--- src/rtl/riscv_pkg.sv ---
`default_nettype none
// +----------------------------------------------------------------------------+
// | Module   : riscv_pkg                                                       |
// | Brief    : Shared core types plus fetch-queue entry type and helpers.      |
// | Revision : 1.0                                                             |
// +----------------------------------------------------------------------------+
package riscv_pkg;

  localparam int XLEN            = 32;
  localparam int IMEM_WORD_BYTES = 4;

  typedef logic [XLEN-1:0] xlen_t;

  typedef struct packed {
    xlen_t       pc;
    logic [31:0] instr;
  } if_id_t;

  typedef struct packed {
    xlen_t       pc;
    logic [31:0] instr;
  } fetch_entry_t;

  function automatic logic [31:0] sat_add32(input logic [31:0] a, input logic [31:0] b);
    logic [32:0] sum;
    sum = {1'b0, a} + {1'b0, b};
    return sum[32] ? 32'hFFFF_FFFF : sum[31:0];
  endfunction

endpackage
`default_nettype wire

--- src/rtl/fetch_fifo.sv ---
`default_nettype none
// +----------------------------------------------------------------------------+
// | Module   : fetch_fifo                                                      |
// | Brief    : Synchronous FIFO of type T with flush, full/empty and count.    |
// | Revision : 1.0                                                             |
// +----------------------------------------------------------------------------+
module fetch_fifo #(
  parameter int  DEPTH = 4,
  parameter type T     = logic [31:0],
  parameter int  CNT_W = $clog2(DEPTH + 1)
) (
  input  logic             clk,
  input  logic             rst_n,
  input  logic             i_flush,
  input  logic             i_push,
  input  T                 i_push_data,
  input  logic             i_pop,
  output T                 o_pop_data,
  output logic             o_full,
  output logic             o_empty,
  output logic [CNT_W-1:0] o_count
);

  localparam int               c_ptr_w = (DEPTH > 1) ? $clog2(DEPTH) : 1;
  localparam logic [c_ptr_w-1:0] c_last  = c_ptr_w'(DEPTH - 1);
  localparam logic [CNT_W-1:0]   c_depth = CNT_W'(DEPTH);

  T                   r_mem [DEPTH];
  logic [c_ptr_w-1:0] r_rd_ptr;
  logic [c_ptr_w-1:0] r_wr_ptr;
  logic [CNT_W-1:0]   r_count;
  logic               w_do_push;
  logic               w_do_pop;

  assign o_empty    = (r_count == '0);
  assign o_full     = (r_count == c_depth);
  assign o_count    = r_count;
  assign o_pop_data = r_mem[r_rd_ptr];

  // A full FIFO may still accept a push when the head leaves in the same cycle.
  assign w_do_pop  = i_pop && !o_empty;
  assign w_do_push = i_push && (!o_full || w_do_pop);

  always_ff @(posedge clk or negedge rst_n) begin
    if (!rst_n) begin
      r_rd_ptr <= '0;
      r_wr_ptr <= '0;
      r_count  <= '0;
      for (int i = 0; i < DEPTH; i++) begin
        r_mem[i] <= '0;
      end
    end else if (i_flush) begin
      r_rd_ptr <= '0;
      r_wr_ptr <= '0;
      r_count  <= '0;
    end else begin
      if (w_do_push) begin
        r_mem[r_wr_ptr] <= i_push_data;
        r_wr_ptr        <= (r_wr_ptr == c_last) ? '0 : r_wr_ptr + c_ptr_w'(1);
      end
      if (w_do_pop) begin
        r_rd_ptr <= (r_rd_ptr == c_last) ? '0 : r_rd_ptr + c_ptr_w'(1);
      end
      r_count <= r_count + CNT_W'(w_do_push) - CNT_W'(w_do_pop);
    end
  end

endmodule
`default_nettype wire

--- src/rtl/if_prefetch_stage.sv ---
`default_nettype none
// +----------------------------------------------------------------------------+
// | Module   : if_prefetch_stage                                               |
// | Brief    : Fetch stage with prefetch queue; optional perf counters under   |
// |            IF_PERF_CNT_EN.                                                 |
// | Revision : 1.0                                                             |
// +----------------------------------------------------------------------------+
module if_prefetch_stage
  import riscv_pkg::*;
#(
  parameter xlen_t RESET_PC        = 32'h0000_0000,
  parameter int    DEPTH           = 4,
  parameter int    MAX_OUTSTANDING = 2
) (
  input  logic                       clk,
  input  logic                       rst_n,
  input  logic                       redirect_valid,
  input  logic [XLEN-1:0]            redirect_pc,
  output logic                       imem_req,
  output logic [XLEN-1:0]            imem_addr,
  input  logic                       imem_gnt,
  input  logic                       imem_rvalid,
  input  logic [31:0]                imem_rdata,
  output logic                       id_valid,
  input  logic                       id_ready,
  output logic [$bits(if_id_t)-1:0]  id_data
`ifdef IF_PERF_CNT_EN
  ,
  output logic [31:0]                perf_fetch_cnt,
  output logic [31:0]                perf_drop_cnt
`endif
);

  localparam int                 c_inf_w   = $clog2(MAX_OUTSTANDING + 1);
  localparam int                 c_cnt_w   = $clog2(DEPTH + 1);
  localparam logic [c_inf_w-1:0] c_max_out = c_inf_w'(MAX_OUTSTANDING);

  xlen_t              r_pc;
  logic [c_inf_w-1:0] r_inflight;
  logic [c_inf_w-1:0] r_discard;

  logic [c_inf_w-1:0] w_live;
  logic [31:0]        w_used;
  logic               w_grant;
  logic               w_rsp;
  logic               w_keep;
  logic               w_drop;
  logic               w_pop;
  xlen_t              w_redirect_pc;
  fetch_entry_t       w_push_entry;
  fetch_entry_t       w_head;
  logic               w_fifo_full;
  logic               w_fifo_empty;
  logic [c_cnt_w-1:0] w_fifo_count;
  xlen_t              w_pcq_head;
  logic               w_pcq_full;
  logic               w_pcq_empty;
  logic [c_inf_w-1:0] w_pcq_count;
  logic               w_unused;

  assign w_unused      = ^{redirect_pc[1:0], r_pc[1:0]};
  assign w_redirect_pc = {redirect_pc[XLEN-1:2], 2'b00};
  assign imem_addr     = {r_pc[XLEN-1:2], 2'b00};

  // Requests still owed to the FIFO each reserve a slot, so a push never overflows.
  assign w_live   = r_inflight - r_discard;
  assign w_used   = 32'(w_live) + 32'(w_fifo_count);
  assign imem_req = rst_n && !redirect_valid && (r_inflight < c_max_out) && (w_used < 32'(DEPTH));

  assign w_grant = imem_req && imem_gnt;
  assign w_rsp   = imem_rvalid && (r_inflight != '0);
  assign w_keep  = w_rsp && (r_discard == '0) && !redirect_valid;
  assign w_drop  = w_rsp && !w_keep;

  assign id_valid = !w_fifo_empty && !redirect_valid;
  assign w_pop    = id_valid && id_ready;
  assign id_data  = w_head;

  assign w_push_entry = {w_pcq_head, imem_rdata};

  always_ff @(posedge clk or negedge rst_n) begin
    if (!rst_n) begin
      r_pc       <= RESET_PC;
      r_inflight <= '0;
      r_discard  <= '0;
    end else if (redirect_valid) begin
      // Every request still in flight belongs to the abandoned path.
      r_pc       <= w_redirect_pc;
      r_inflight <= r_inflight - c_inf_w'(w_rsp);
      r_discard  <= r_inflight - c_inf_w'(w_rsp);
    end else begin
      if (w_grant) begin
        r_pc <= r_pc + xlen_t'(IMEM_WORD_BYTES);
      end
      r_inflight <= r_inflight + c_inf_w'(w_grant) - c_inf_w'(w_rsp);
      if (w_drop) begin
        r_discard <= r_discard - c_inf_w'(1);
      end
    end
  end

  fetch_fifo #(
    .DEPTH (DEPTH),
    .T     (fetch_entry_t)
  ) u_entry_fifo (
    .clk         (clk),
    .rst_n       (rst_n),
    .i_flush     (redirect_valid),
    .i_push      (w_keep),
    .i_push_data (w_push_entry),
    .i_pop       (w_pop),
    .o_pop_data  (w_head),
    .o_full      (w_fifo_full),
    .o_empty     (w_fifo_empty),
    .o_count     (w_fifo_count)
  );

  // Addresses of live requests only; discarded responses never consume a tag.
  fetch_fifo #(
    .DEPTH (MAX_OUTSTANDING),
    .T     (xlen_t)
  ) u_pc_queue (
    .clk         (clk),
    .rst_n       (rst_n),
    .i_flush     (redirect_valid),
    .i_push      (w_grant),
    .i_push_data (imem_addr),
    .i_pop       (w_keep),
    .o_pop_data  (w_pcq_head),
    .o_full      (w_pcq_full),
    .o_empty     (w_pcq_empty),
    .o_count     (w_pcq_count)
  );

`ifdef IF_PERF_CNT_EN
  logic [31:0] r_fetch_cnt;
  logic [31:0] r_drop_cnt;
  logic [31:0] w_drop_inc;

  assign w_drop_inc = (redirect_valid ? 32'(w_fifo_count) : 32'd0) + 32'(w_drop);

  always_ff @(posedge clk or negedge rst_n) begin
    if (!rst_n) begin
      r_fetch_cnt <= '0;
      r_drop_cnt  <= '0;
    end else begin
      r_fetch_cnt <= sat_add32(r_fetch_cnt, 32'(w_pop));
      r_drop_cnt  <= sat_add32(r_drop_cnt, w_drop_inc);
    end
  end

  assign perf_fetch_cnt = r_fetch_cnt;
  assign perf_drop_cnt  = r_drop_cnt;
`endif

  a_rvalid_without_request: assert property (@(posedge clk) disable iff (!rst_n)
    !(imem_rvalid && (r_inflight == '0)));
  a_pcq_no_overflow: assert property (@(posedge clk) disable iff (!rst_n)
    !(w_grant && w_pcq_full));
  a_pcq_tag_present: assert property (@(posedge clk) disable iff (!rst_n)
    !(w_keep && w_pcq_empty));
  a_pcq_tracks_live: assert property (@(posedge clk) disable iff (!rst_n)
    w_pcq_count == w_live);
  a_fifo_no_overflow: assert property (@(posedge clk) disable iff (!rst_n)
    !(w_keep && w_fifo_full && !w_pop));

endmodule
`default_nettype wire

--- config.mk ---
export PLATFORM = ihp-sg13g2
export DESIGN_NAME = if_prefetch_stage
export DESIGN_NICKNAME = d
export VERILOG_FILES = /design/src/rtl/riscv_pkg.sv /design/src/rtl/fetch_fifo.sv /design/src/rtl/if_prefetch_stage.sv
export SDC_FILE = /design/constraint.sdc
export NUM_CORES = 1
export LEC_CHECK = 0
export BUFFER_PORTS_ARGS = -buffer_cell sg13g2_buf_2
export CORE_ASPECT_RATIO = 1.4
export CORE_MARGIN = 30
export CORE_UTILIZATION = 61
export DETAILED_ROUTE_END_ITERATION = 8
export GPL_TIMING_DRIVEN = 0
export MAX_ROUTING_LAYER = Metal4
export PLACE_DENSITY = 0.82
export SLEW_MARGIN = 5
export SYNTH_ARGS = -nofsm -noshare
export SYNTH_HDL_FRONTEND = slang
export SYNTH_SLANG_ARGS = --single-unit
--- constraint.sdc ---
create_clock -name clk -period 2.75 [get_ports clk]
set_input_delay 0.55 -clock clk [delete_from_list [all_inputs] [get_ports clk]]
set_output_delay 0.55 -clock clk [all_outputs]
set_load 0.01 [all_outputs]
# After elaboration in Yosys (flattened, before gate mapping)
# Index checks and enable logic that the tools add are counted.
totals:
  register_bits: 367
  output_inout_bits: 98
  word_cells: 118
classes:
  addsub: 15
  magnitude_cmp: 8
  n_eq_ne: 4
  mux: 31
  bitwise: 5
  n_reduce_logical: 36
ops:
  columns: ["op", "n"]
  rows:
  - ["$bwmux 256", 1]
  - ["$mux 32", 6]
  - ["$mux 64", 3]
  - ["$bmux 64 s2", 1]
  - ["$demux 64 s2", 1]
  - ["$bwmux 64", 1]
  - ["$add 32x3->32 const B", 1]
  - ["$demux 32 s1", 1]
  - ["$mux 2", 10]
  - ["$logic_and 1x1->1", 16]
  - ["$reduce_bool 2->1", 7]
  - ["$eq 2x2->1 const B", 3]
  - ["$ge 3x3->1 const B", 2]
  - ["$logic_not 1->1", 6]
  - ["$mux 1", 6]
  - ["$not 2->3", 2]
  - ["$sub 2x1->2", 3]
  - ["$add 2x1->2", 2]
  - ["$add 2x1->2 const B", 2]
  - ["$add 2x3->4", 1]
  - ["$ge 2x2->1 const B", 2]
  - ["$logic_not 2->1", 2]
  - ["$lt 4x3->1 const B", 1]
  - ["$not 1->2", 2]
  - ["14 further kinds", 17]

# Longest topological paths before layout
# Gate-level depths: netlist (run 1).
logic_depth:
  ltp_word: 10
  ltp_mapped: 10
  ltp_nobuf: 6

# Modules after synthesis
# Synthesis (run 1) repeated with hierarchy kept, for this count alone.
hier_totals:
  cells_unflattened: 1235
  hier_area_um2: 31581.0
by_module_without_submodules:
  columns: ["mod", "n_inst", "cells_each", "area_each_um2", "seq_area_each_um2"]
  rows:
  - ["fetch_fifo (u_entry_fifo)", 1, 678, 21277.5, 12884.1]
  - ["fetch_fifo (u_pc_queue)", 1, 198, 5474.0, 3331.2]
  - ["if_prefetch_stage", 1, 359, 4829.5, 1665.6]

# Least setup slack after synthesis (run 1)
# Ideal clock, no wire load.
synth_timing:
  path_type: "in2reg"
  start: "input port redirect_valid"
  end: "register u_entry_fifo.r_mem[162] (netlist name)"
  arrival_ps: 1552
  required_time_ps: 2628
  setup_slack_ps: 1076
  stages: 9
  cell_sequence: "buf_2 -> nor4_2 -> o21ai_1 -> buf_2 -> or2_1 -> nor2_2 -> buf_8 -> buf_16 -> mux2_1"
synth_via:
  elab_chain_len: 7
synth_lines:
  columns: ["item", "line_no", "text"]
  rows:
  - ["start: declaration", "if_prefetch_stage.sv:17", "input logic redirect_valid,"]
  - ["$logic_not 1->1", "if_prefetch_stage.sv:72, if_prefetch_stage.sv:75", null]
  - ["$logic_and 1x1->1", "if_prefetch_stage.sv:75", "assign id_valid = !w_fifo_empty && !redirect_valid;"]
  - ["$logic_and 1x1->1", "if_prefetch_stage.sv:76", "assign w_pop = id_valid && id_ready;"]
  - ["$logic_and 1x1->1", "fetch_fifo.sv:41", "assign w_do_pop = i_pop && !o_empty;"]
  - ["$logic_or 1x1->1", "fetch_fifo.sv:42", "assign w_do_push = i_push && (!o_full || w_do_pop);"]
  - ["$logic_and 1x1->1", "fetch_fifo.sv:42", null]
  - ["$reduce_and 2->1 (no source line) (*)", null, null]
  - ["end signal: indexed assignment", "fetch_fifo.sv:58", "r_mem[r_wr_ptr] <= i_push_data;"]
  - ["end: declaration", "fetch_fifo.sv:28", "T r_mem [DEPTH];"]
# Mark *: on every way between the ends. The rest lies on a longest branch, timed or not.
# A chain may end at the register's enable or synchronous reset.

# Final worst setup path (run 1)
layout_timing:
  start: "register u_entry_fifo.r_rd_ptr[0]"
  end: "output port id_data[34]"
layout_via:
  elab_chain_len: 4
layout_lines:
  columns: ["item", "line_no", "text"]
  rows:
  - ["start: declaration", "fetch_fifo.sv:29", "logic [c_ptr_w-1:0] r_rd_ptr;"]
  - ["start signal: assignment", "fetch_fifo.sv:62", "r_rd_ptr <= (r_rd_ptr == c_last) ? '0 : r_rd_ptr + c_ptr_w'(1);"]
  - ["$not 2->3 (implied by the code)", "fetch_fifo.sv:38", "assign o_pop_data = r_mem[r_rd_ptr];"]
  - ["$bmux 64 s2", "fetch_fifo.sv:38", null]
  - ["$mux 64 (implied by the code) (2 in a row)", "fetch_fifo.sv:38", null]
  - ["end: declaration", "if_prefetch_stage.sv:26", "output logic [$bits(if_id_t)-1:0] id_data"]
# No other way between the ends. The select of a mux whose other input is x is not followed.

==> results of run 1 <==
-- per-stage QoR --
| step | std cells | instance area [µm²] |
|---|---|---|
| after global placement | 1294 | 31400 |
| after detailed placement | 1421 | 32300 |
| after global routing | 1480 | 34700 |
| final | 1480 | 34700 |
| after CTS | 1480 | 34700 |
| after floorplan | 1134 | 29900 |
-- cell usage in the layout, fill, tap and decap left out, types with 2 or more instances in the layout --
| cell | n |
|---|---|
| dfrbpq_1 | 353 |
| mux2_1 | 340 |
| buf_2 | 176 |
| buf_1 | 168 |
| mux4_1 | 62 |
| buf_16 | 61 |
| nor2_1 | 33 |
| o21ai_1 | 32 |
| nand2_1 | 28 |
| a21oi_1 | 25 |
| inv_1 | 24 |
| nand2b_1 | 21 |
| a22oi_1 | 21 |
| buf_8 | 18 |
| buf_4 | 18 |
| and2_1 | 12 |
| nand3_1 | 11 |
| nor3_1 | 10 |
| nor2b_1 | 10 |
| nand4_1 | 8 |
| xnor2_1 | 5 |
| a21o_1 | 5 |
| xor2_1 | 4 |
| nor3_2 | 4 |
| and4_1 | 4 |
| nor2_2 | 4 |
| nand3b_1 | 4 |
| tielo | 4 |
| a221oi_1 | 3 |
| and3_1 | 3 |
| or2_1 | 2 |
| nor4_1 | 2 |
| or3_1 | 2 |
| and3_2 | 2 |
-- state kept, by name (all words and copies together) (netlist names) --
name,cells
u_entry_fifo.o_count,3
r_pc,30
u_entry_fifo.r_rd_ptr,2
u_entry_fifo.r_mem,248
u_pc_queue.r_mem,60
u_pc_queue.r_rd_ptr,1
u_entry_fifo.r_wr_ptr,2
u_pc_queue.r_wr_ptr,1
u_pc_queue.o_count,2
r_discard,2
r_inflight,2
-- logic make-up after synthesis --
logic type	count (synthesis)	share of synthesized area [%]
AO/OA/AOI/OAI	86	2.85
XOR/XNOR	9	0.437
buffers and inverters	119	5.31
flip-flops	353	57.9
multiplexers	402	28.6
other	1	0.0243
AND/OR/NAND/NOR	161	4.95
-- power by group through the flow --
stage	Combinational (mW)	Sequential, mW	Clock, mW
2_1_floorplan	1.13	8.24	0
3_3_place_gp	1.80	8.39	0
3_5_place_dp	1.87	8.34	0
4_1_cts	1.89	8.28	4.30
5_1_grt	2.01	8.33	4.47
6_report	1.85	8.28	4.28
-- final timing paths --
| kind | startpoint | end | slack [ps] | depth (start not counted) |
|---|---|---|---|---|
| max reg2reg | r_inflight[0] | u_entry_fifo.r_mem[155] | 370 | 12 |
| max | u_entry_fifo.r_rd_ptr[0] | id_data[34] | 140 | 6 |
| min | u_pc_queue.r_mem[17] | u_pc_queue.r_mem[17] | 310 | 1 |
| min reg2reg | u_pc_queue.r_mem[17] | u_pc_queue.r_mem[17] | 310 | 1 |
| min in group asynchronous | rst_n | u_entry_fifo.r_mem[61] | 820 | 3 |
| max in group asynchronous | rst_n | u_entry_fifo.r_mem[22] | 1130 | 6 |
-- routing by layer --
layer	track usage, %	vias up	routed length (µm)
Metal5	-	-	0
Metal1	-	5148	-
Metal3	14.3	232	24900
Metal4	0.529	0	1790
Metal2	24.0	5048	30800
-- layout make-up --
cell class	instances	area, µm²	share of cell area [%]
inverter	23	125	0.361
buffer	96	1460	4.21
multi-input combinational	658	11000	31.7
clock inverter	1	5.44	0.0157
clock buffer	58	2430	7.01
sequential	353	17300	49.8
tie	4	29.0	0.0836
timing repair buffer	287	2370	6.84
-- worst max-delay path: cells and delay by family, from the launching register on --
family                 cells  cell delay [ps]
buffers and inverters      5             1170
multiplexers               1              390
flip-flops                 1              180
-- Yosys cell counts, types with 11 or more instances --
library cell    n
o21ai_1        32
mux2_1        340
a21oi_1        25
mux4_1         62
buf_1          41
a22oi_1        21
and2_1         12
nand2_1        28
nand3_1        11
nand2b_1       21
buf_4          18
buf_2          16
nor2_1         33
dfrbpq_1      353
inv_1          23
buf_16         12
==> metrics.md, run 1 <==
| Metric | Value |
|---|---|
| Status | finished clean |
| Synth top area share | 57.9% |
| # DRC | 0 |
| Diodes inserted | 0 |
| # hold bufs at CTS | 0 |
| RSZ-0062 raised after global routing | no |
| Critical Path AT | 2060 ps |
| Type of origin of the critical path | register |
| GRT Resource Usage Total | between 10% and 20% |
| DP Worst Slack | -65.8 ps |
| GRT overflow | 0 |
| Yosys top cell by area | dfrbpq_1 |
| Setup Skew | 7.51 ps |
| Syn Inst Count | around 1100 |
| Actual slew at the worst max-slew pin | 556 ps |
| Clock Sinks | 353 |
| # IOs | around 170 |
| Setup violations, final | 0 |
| Min Hold Slack | 314 ps |
| Row cnt | 69 |
| Hpwl dp | 44100 µm |
| Clock transition at the registers of the reported paths | approximately 30 ps |
| Die ar. | 79500 µm² |
| Sequential power share | ~57% |
| Final #Nets | ~1500 |
| Post-CTS Setup Bufs | 0 |
| Crit Path Max Fanout | 8 |
| DRT antenna net count | 0 |
| Final wirelength | 57600 µm |
| Worst path max stage delay | slightly above 400 ps |
| H-Tree Depth | 3 |
| CTS tree | built |
| Initial Util | a little over 60% |
| Total of max-cap violations | 0 |
| Worst-skew pair later-pin latency | around 330 ps |
| Fin. max-slew vios | 0 |
| Switch share | 17.5% |
| Vias in the first global route | about 11000 |
| RePlAce Congestion | 0.678 |
| Ys flop type | dfrbpq_1 |
| Setup tns final | 0 ps |
| F_max | 0.383 GHz |
| Clk buf depth | 3 |
| Setup CP Type | register to primary output |
| Pwr per Cell Area | ~420 nW/µm² |
| Tmin final | 2610 ps |
| Vias after detailed routing | about 10000 |
| WL/cell | 38.9 µm |
| Register area share after synthesis | between 50% and 60% |
| Die width | 247 µm |
| Clk root buf | buf_8 |
| Post-synthesis cell area | around 30000 µm² |
| Yosys warning count | 1 |
| First-pass GRT wire length | 86700 µm |
| Fraction of final layout cells sized beyond drive strength 1 | between 10% and 20% |
| Pint | between 10 and 15 mW |
| Fin crit share | 94.8% |
| Average size of a mapped cell | 26.4 µm² |
| Resize count post-CTS | 0 |
| Max-fanout violation count | 0 |
| Static leakage | roughly 1200 nW |
| DR iter-0 viols | 565 |
| Comb power frac | between 10% and 20% |
| Crit path top cell by count | buf_1 |
| Crit path cell chain | buf_1 -> buf_1 -> buf_1 -> buf_1 -> mux4_1 -> buf_2 |
| First-pass DRT Iterations | 5 |
| Via density | 7.05 |
| Fill cells | roughly 1900 |
| Critical path's slowest cell | buf_1 |
| Synth area leaders | dfrbpq_1, mux2_1, mux4_1, buf_16, buf_1 |
| Switching power | ~2.5 mW |
| CP endpoint kind | primary output |
| CP Data Required Time | about 2200 ps |
| Total Power | approximately 14 mW |
| Chip Height | about 320 µm |
| Slew HR | 77.8% |
| Fin util | a little under three quarters |
| Final worst slack | 142 ps |
| Tap cell count | 0 |
| Fin. Hold Viols | 0 |
| VDD IR max | 6.07 mV |
| Tightest Hold Check Type | register to register |
| Largest net degree at the start of global routing | 9 |
| Number of buffers created by CTS | 54 |
| Clock share of power | 29.7% |
| Post-synth cell types | 35 |
| Post-synthesis register bit count | about 350 |
| Area Growth Syn to Fin | 16.2% |
| Core Area | 48700 µm² |
| Initial antenna violation count | 0 |
| Port bufs | 160 |
No activity file was read; power rests on OpenSTA's default activity.
==> inputs of run 2 (changes only) <==
PLACE_DENSITY = 0.81   (was 0.82)
SYNTH_HIERARCHICAL = 1   (was not set)
==> run 2 against run 1 <==
Effect of this change: area after synthesis grew 5.6%; flip-flop and latch count increased by 12; global-route usage is 0.94 points higher; final cell count up 9.1%; register-to-register slack improved by 30 ps; sequential share of layout area is 1.4 points lower; critical path depth rose by 12; worst setup slack got worse by 55 ps; wire length increased by 12%; die area grew 4.4%; maximum frequency shrank 2.1%; largest cell class unchanged.
==> metrics.md, run 2 <==
| Metric | Value |
|---|---|
| Metal3 routed wirelength | roughly 27000 µm |
| Via density | 7.23 |
| Fill cells | 2049 |
| Tap cell count | 0 |
| First-pass GRT wire length | between 90000 and 100000 µm |
| DRT antenna net count | 0 |
| Average size of a mapped cell | 25.6 µm² |
| Area Growth Syn to Fin | 16.9% |
| First-pass DRT Iterations | 7 |
| CTS tree | built |
| Cell family with the largest share of critical-path delay | buffers and inverters |
| Critical Path AT | about 2900 ps |
| Pwr per Cell Area | 398 nW/µm² |
| Setup CP Type | primary input to register |
| Fin. Hold Viols | 0 |
| Port bufs | ~160 |
| Setup Skew | a little over 7 ps |
| Type of origin of the critical path | primary input |
| Die width | 252 µm |
| DR iter-0 viols | 605 |
| Fin. max-slew vios | 0 |
| Final #Nets | 1684 |
| Core Area | 51500 µm² |
| Hpwl dp | 49700 µm |
| Buf+Inv Stages, Crit Path | 12 |
| Die ar. | slightly above 80000 µm² |
| Syn Inst Count | between 1000 and 1500 |
| Clock transition at the registers of the reported paths | 30 ps |
| Crit path top cell by count | buf_2 |
| GRT Resource Usage Total | between 10 and 15% |
| Clk buf depth | 3 |
| Yosys warning count | 5 |
| Slew HR | 81.5% |
| CP Data Required Time | between 2000 and 3000 ps |
| Metal2 WL | between 30000 and 40000 µm |
| Initial antenna violation count | 0 |
| Post-synthesis cell area | 31600 µm² |
| Diodes inserted | 0 |
| Chip Height | roughly 330 µm |
| Static leakage | roughly 1200 nW |
| # IOs | roughly 170 |
| Worst-skew pair later-pin latency | 330 ps |
| Actual slew at the worst max-slew pin | 463 ps |
| Max-fanout violation count | 0 |
| # DRC | 0 |
| Vias in the first global route | 12400 |
| Most common cell after layout, fill and taps aside | dfrbpq_1 |
| Clk root buf | buf_8 |
| Crit path cell chain | buf_2 -> buf_2 -> buf_1 -> buf_2 -> buf_1 -> buf_4 -> nor2_1 -> and2_1 -> buf_8 -> nand2b_1 -> o21ai_1 -> or4_1 -> buf_8 -> buf_16 -> buf_8 -> buf_16 -> buf_2 -> mux2_1 |
| Vias after detailed routing | around 12000 |
| Most frequent cells in the layout | dfrbpq_1, mux2_1, buf_2 |
| Status | finished clean |
| Tightest Hold Check Type | register to register |
| VDD IR max | about 5.2 mV |
| Total of max-cap violations | 0 |
| Largest net degree at the start of global routing | 9 |
| CP endpoint kind | register |
| Crit Path Max Fanout | 8 |
| Initial Util | roughly 61% |
| Fin crit share | 96.8% |
| Min Hold Slack | 314 ps |
| Metal4 routed WL | 3180 µm |
| Setup violations, final | 0 |
| F_max | 0.375 GHz |
| Max reg flops | 256 |
| WL/cell | about 40 µm |
| Fraction of final layout cells sized beyond drive strength 1 | between 20% and 30% |
| Worst path max stage delay | 200 ps |
| RePlAce Congestion | between 0.6 and 0.7 |
| Clock Sinks | roughly 370 |
| Fin util | 71.6% |
| Tmin final | around 2700 ps |
| Final wirelength | around 65000 µm |
| Number of buffers created by CTS | 55 |
| # hold bufs at CTS | 0 |
| Most flop-heavy register | u_entry_fifo/r_mem |
| Regs by FF count | u_entry_fifo/r_mem: 256 flops, u_pc_queue/r_mem: 64 flops, r_pc: 30 flops |
| GRT overflow | 0 |
| Row cnt | 71 |
| H-Tree Depth | 3 |
| Critical path's slowest cell | mux2_1 |
==> run 2: stage by stage <==
step / area, µm² / total power [mW] / setup slack (ps) / setup TNS (ps) / instances
2_1_floorplan: 31600 / 9.57 / 363 / 0 / 1237
3_3_place_gp: 33100 / 10.4 / -3370 / -1142880 / 1400
3_5_place_dp: 34100 / 10.5 / -1280 / -325680 / 1547
4_1_cts: 36700 / 14.7 / 0.761 / 0 / 1610
5_1_grt: 36900 / 15.1 / -0.348 / -0.348 / 1615
6_report: 36900 / 14.7 / 86.8 / 0 / 1615
==> run 2: where the power goes <==
part / internal (mW) / switching (mW)
clock: 2.79 / 1.49
combinational: 1.07 / 0.815
sequential: 8.20 / 0.311
total: 12.1 / 2.62
==> run 2: final cells by class <==
class | count | area (µm²) | area share [%]
multi-input cells | 760 | 12200 | 33.1
flip-flops and latches | 365 | 17900 | 48.5
clock buffers | 58 | 2410 | 6.54
repair buffers | 320 | 2870 | 7.79
inverters | 18 | 98.0 | 0.266
plain buffers | 88 | 1370 | 3.72
tie cells | 6 | 43.5 | 0.118
==> run 2: what timing repair did <==
item	CTS	global route
pin swaps	4	3
gates cloned	0	0
resized for setup	41	28
setup endpoints to repair	326	245
setup buffers	7	5
==> run 2: final timing paths <==
check,from,endpoint,slack (ps),cells past startpoint
min in group asynchronous,rst_n,u_entry_fifo/r_mem[84],660,2
worst min register to register,u_entry_fifo/r_mem[154],u_entry_fifo/r_mem[154],310,1
worst max register to register,u_entry_fifo/o_count[0],u_entry_fifo/r_mem[167],400,15
worst min-delay path,u_entry_fifo/r_mem[154],u_entry_fifo/r_mem[154],310,1
max in group asynchronous,rst_n,u_entry_fifo/r_mem[9],1460,4
worst max-delay path,redirect_valid,u_entry_fifo/r_mem[167],90,18
==> run 2: routing by layer <==
metal   GRT usage [%]  part of all wire (%)  up-vias
Metal5              -                     0        -
Metal4          0.678                   4.9        0
Metal3           14.9                    42      404
Metal2           26.2                    53     5589
Metal1              -                     -     5691
==> inputs of run 3 (changes only) <==
ABC_AREA = 1   (was not set)
==> run 3 against run 2 <==
Effect of this change: register-to-register slack worse by 270 ps; clock skew is 0.87 ps higher; worst hold slack got worse by 29 ps; first-iteration DRC count rose by 110%; critical path type is now register to register; largest power group unchanged; highest routed layer unchanged.
==> metrics.md, run 3 <==
| Metric | Value |
|---|---|
| Status | finished clean |
| Clock transition at the registers of the reported paths | 30 ps |
| DR top layer | Metal4 |
| Switch share | 20.6% |
| Die ar. | roughly 83000 µm² |
| Slew HR | 82.3% |
| Metal2 WL | 38600 µm |
| GRT overflow | 0 |
| Metal4 routed WL | ~7500 µm |
| VDD IR max | between 15 and 20 mV |
| Worst path max stage delay | about 250 ps |
| Port bufs | 163 |
| Min Hold Slack | roughly 290 ps |
| Fraction of final layout cells sized beyond drive strength 1 | 16.6% |
| Final wirelength | 75800 µm |
| Vias after detailed routing | about 16000 |
| Syn Inst Count | 1855 |
| # DRC | 0 |
| Max reg flops | between 200 and 300 |
| Post-synthesis cell area | between 30000 and 40000 µm² |
| Placed cell area | 34600 µm² |
| Clk root buf | buf_8 |
| Static leakage | 1170 nW |
| F_max | between 0.3 and 0.4 GHz |
| Pint | roughly 12 mW |
| Fin crit share | 95.4% |
| Number of buffers created by CTS | 55 |
| Via density | 6.88 |
| Comb power frac | 14.1% |
| Fin. max-slew vios | 0 |
| CP endpoint kind | register |
| Post-route cell area | 37200 µm² |
| CTS tree | built |
| DRT antenna net count | 0 |
| WL/cell | approximately 33 µm |
| Setup CP Type | register to register |
| Actual slew at the worst max-slew pin | around 440 ps |
| Crit Path Max Fanout | 6 |
| Vias in the first global route | 15300 |
| Hpwl dp | 58400 µm |
| First-pass GRT wire length | 113000 µm |
| Clock share of power | 28.0% |
| Chip Height | 330 µm |
| Worst-skew pair later-pin latency | 330 ps |
| Pwr per Cell Area | 414 nW/µm² |
| RePlAce Congestion | about 0.65 |
| Tmin final | 2620 ps |
| Final #Nets | 2351 |
| Core Area | just over 50000 µm² |
| H-Tree Depth | 3 |
| DR iter-0 viols | roughly 1300 |
| Max-fanout violation count | 0 |
| Tap cell count | 0 |
| RSZ-0062 raised after global routing | yes |
| Total of max-cap violations | 0 |
| Clk buf depth | 3 |
| Sequential power share | 57.9% |
| Tightest Hold Check Type | register to register |
| Initial Util | 61.5% |
| Inst Count DP | ~2200 |
| First-pass DRT Iterations | 5 |
| # hold bufs at CTS | 0 |
| Switching power | roughly 3.2 mW |
| Most frequent cells in the layout | nand2_1, dfrbpq_1, o21ai_1 |
| Row cnt | 71 |
| Fin. Hold Viols | 0 |
| Die width | 253 µm |
| Setup violations, final | 0 |
| Fill cells | 2250 |
| Diodes inserted | 0 |
| Crit path cell chain | nand3_1 -> buf_4 -> nor3_2 -> nand4_1 -> nor3_2 -> nand4_1 -> nor3_2 -> nand4_1 -> nor3_2 -> nand4_1 -> buf_4 -> nor3_2 -> buf_1 -> nand4_1 -> nand3_1 -> nand2_1 |
| Final cell count without fillers | 2282 |
| # IOs | 168 |
| Largest net degree at the start of global routing | 9 |
| Initial antenna violation count | 0 |
| GRT Resource Usage Total | 16.2% |
| Area Growth Syn to Fin | 17.2% |
| Setup Skew | 7.95 ps |
| Critical Path AT | 2830 ps |
| Most flop-heavy register | u_entry_fifo/r_mem |
| Critical path's slowest cell | dfrbpq_1 |
| Yosys warning count | 5 |
| Metal3 routed wirelength | 29600 µm |
| Type of origin of the critical path | register |
| Average size of a mapped cell | 17.1 µm² |
| Clock Sinks | about 370 |
| Regs by FF count | u_entry_fifo/r_mem: 256 flops, u_pc_queue/r_mem: 64 flops, r_pc: 30 flops |
| CP Data Required Time | between 2000 and 3000 ps |
| Most common cell after layout, fill and taps aside | nand2_1 |
run 3: area by class of cell:
cell class | instances | area, µm² | share of cell area (%)
Inverter | 139 | 762 | 2.05
Tie cell | 4 | 29.0 | 0.0781
Timing Repair Buffer | 366 | 2990 | 8.05
Buffer | 134 | 2100 | 5.66
Sequential cell | 365 | 17900 | 48.1
Multi-Input combinational cell | 1216 | 11000 | 29.5
Clock buffer | 58 | 2410 | 6.49
run 3: metal layers:
layer	vias up	global-route usage [%]
Metal3	882	15.7
Metal5	-	-
Metal1	7365	-
Metal4	0	1.47
Metal2	7462	31.6
run 3: critical path, delay by kind of cell, from the launching register on:
kind / cells / cell delay [ps]
and+or+nand+nor: 13 / 1900
buffers and inverters: 3 / 350
DFF: 1 / 250
run 3: through the flow:
stage | setup WS [ps] | setup TNS (ps) | util [%] | power (mW)
2_1_floorplan | 322 | 0 | - | 10.1
3_3_place_gp | -3650 | -1150370 | 64.4 | 11.0
3_5_place_dp | -1000 | -154110 | 67.1 | 11.1
4_1_cts | 0.235 | 0 | 71.9 | 15.4
5_1_grt | -61.3 | -193 | 72.1 | 15.9
6_report | 126 | 0 | 72.1 | 15.4
run 3: path summary, 6_finish.rpt:
path,from,to,slack (ps),cells after the start
max in group asynchronous,rst_n,r_pc[3],1390,5
setup reg to reg,r_pc[2],r_pc[31],130,16
hold reg to reg,u_pc_queue/r_mem[46],u_pc_queue/r_mem[46],290,2
hold / removal,u_pc_queue/r_mem[46],u_pc_queue/r_mem[46],290,2
min in group asynchronous,rst_n,u_pc_queue/r_mem[58],610,2
setup / recovery,r_pc[2],r_pc[31],130,16
run 3: repair_timing:
| action | in CTS | in global routing |
|---|---|---|
| setup buffers | 4 | 11 |
| endpoints found under the setup margin | 234 | 154 |
| resized for setup | 6 | 7 |
| hold endpoints to repair | 0 | 0 |
| pin swaps | 3 | 7 |
run 3: power by group through the flow:
stage          Combinational (mW)  Clock (mW)  Sequential [mW]
5_1_grt                      2.43        4.49             8.97
4_1_cts                      2.19        4.31             8.90
3_5_place_dp                 2.16           0             8.95
3_3_place_gp                 2.04           0             9.01
2_1_floorplan                1.26           0             8.86
6_report                     2.18        4.31             8.91
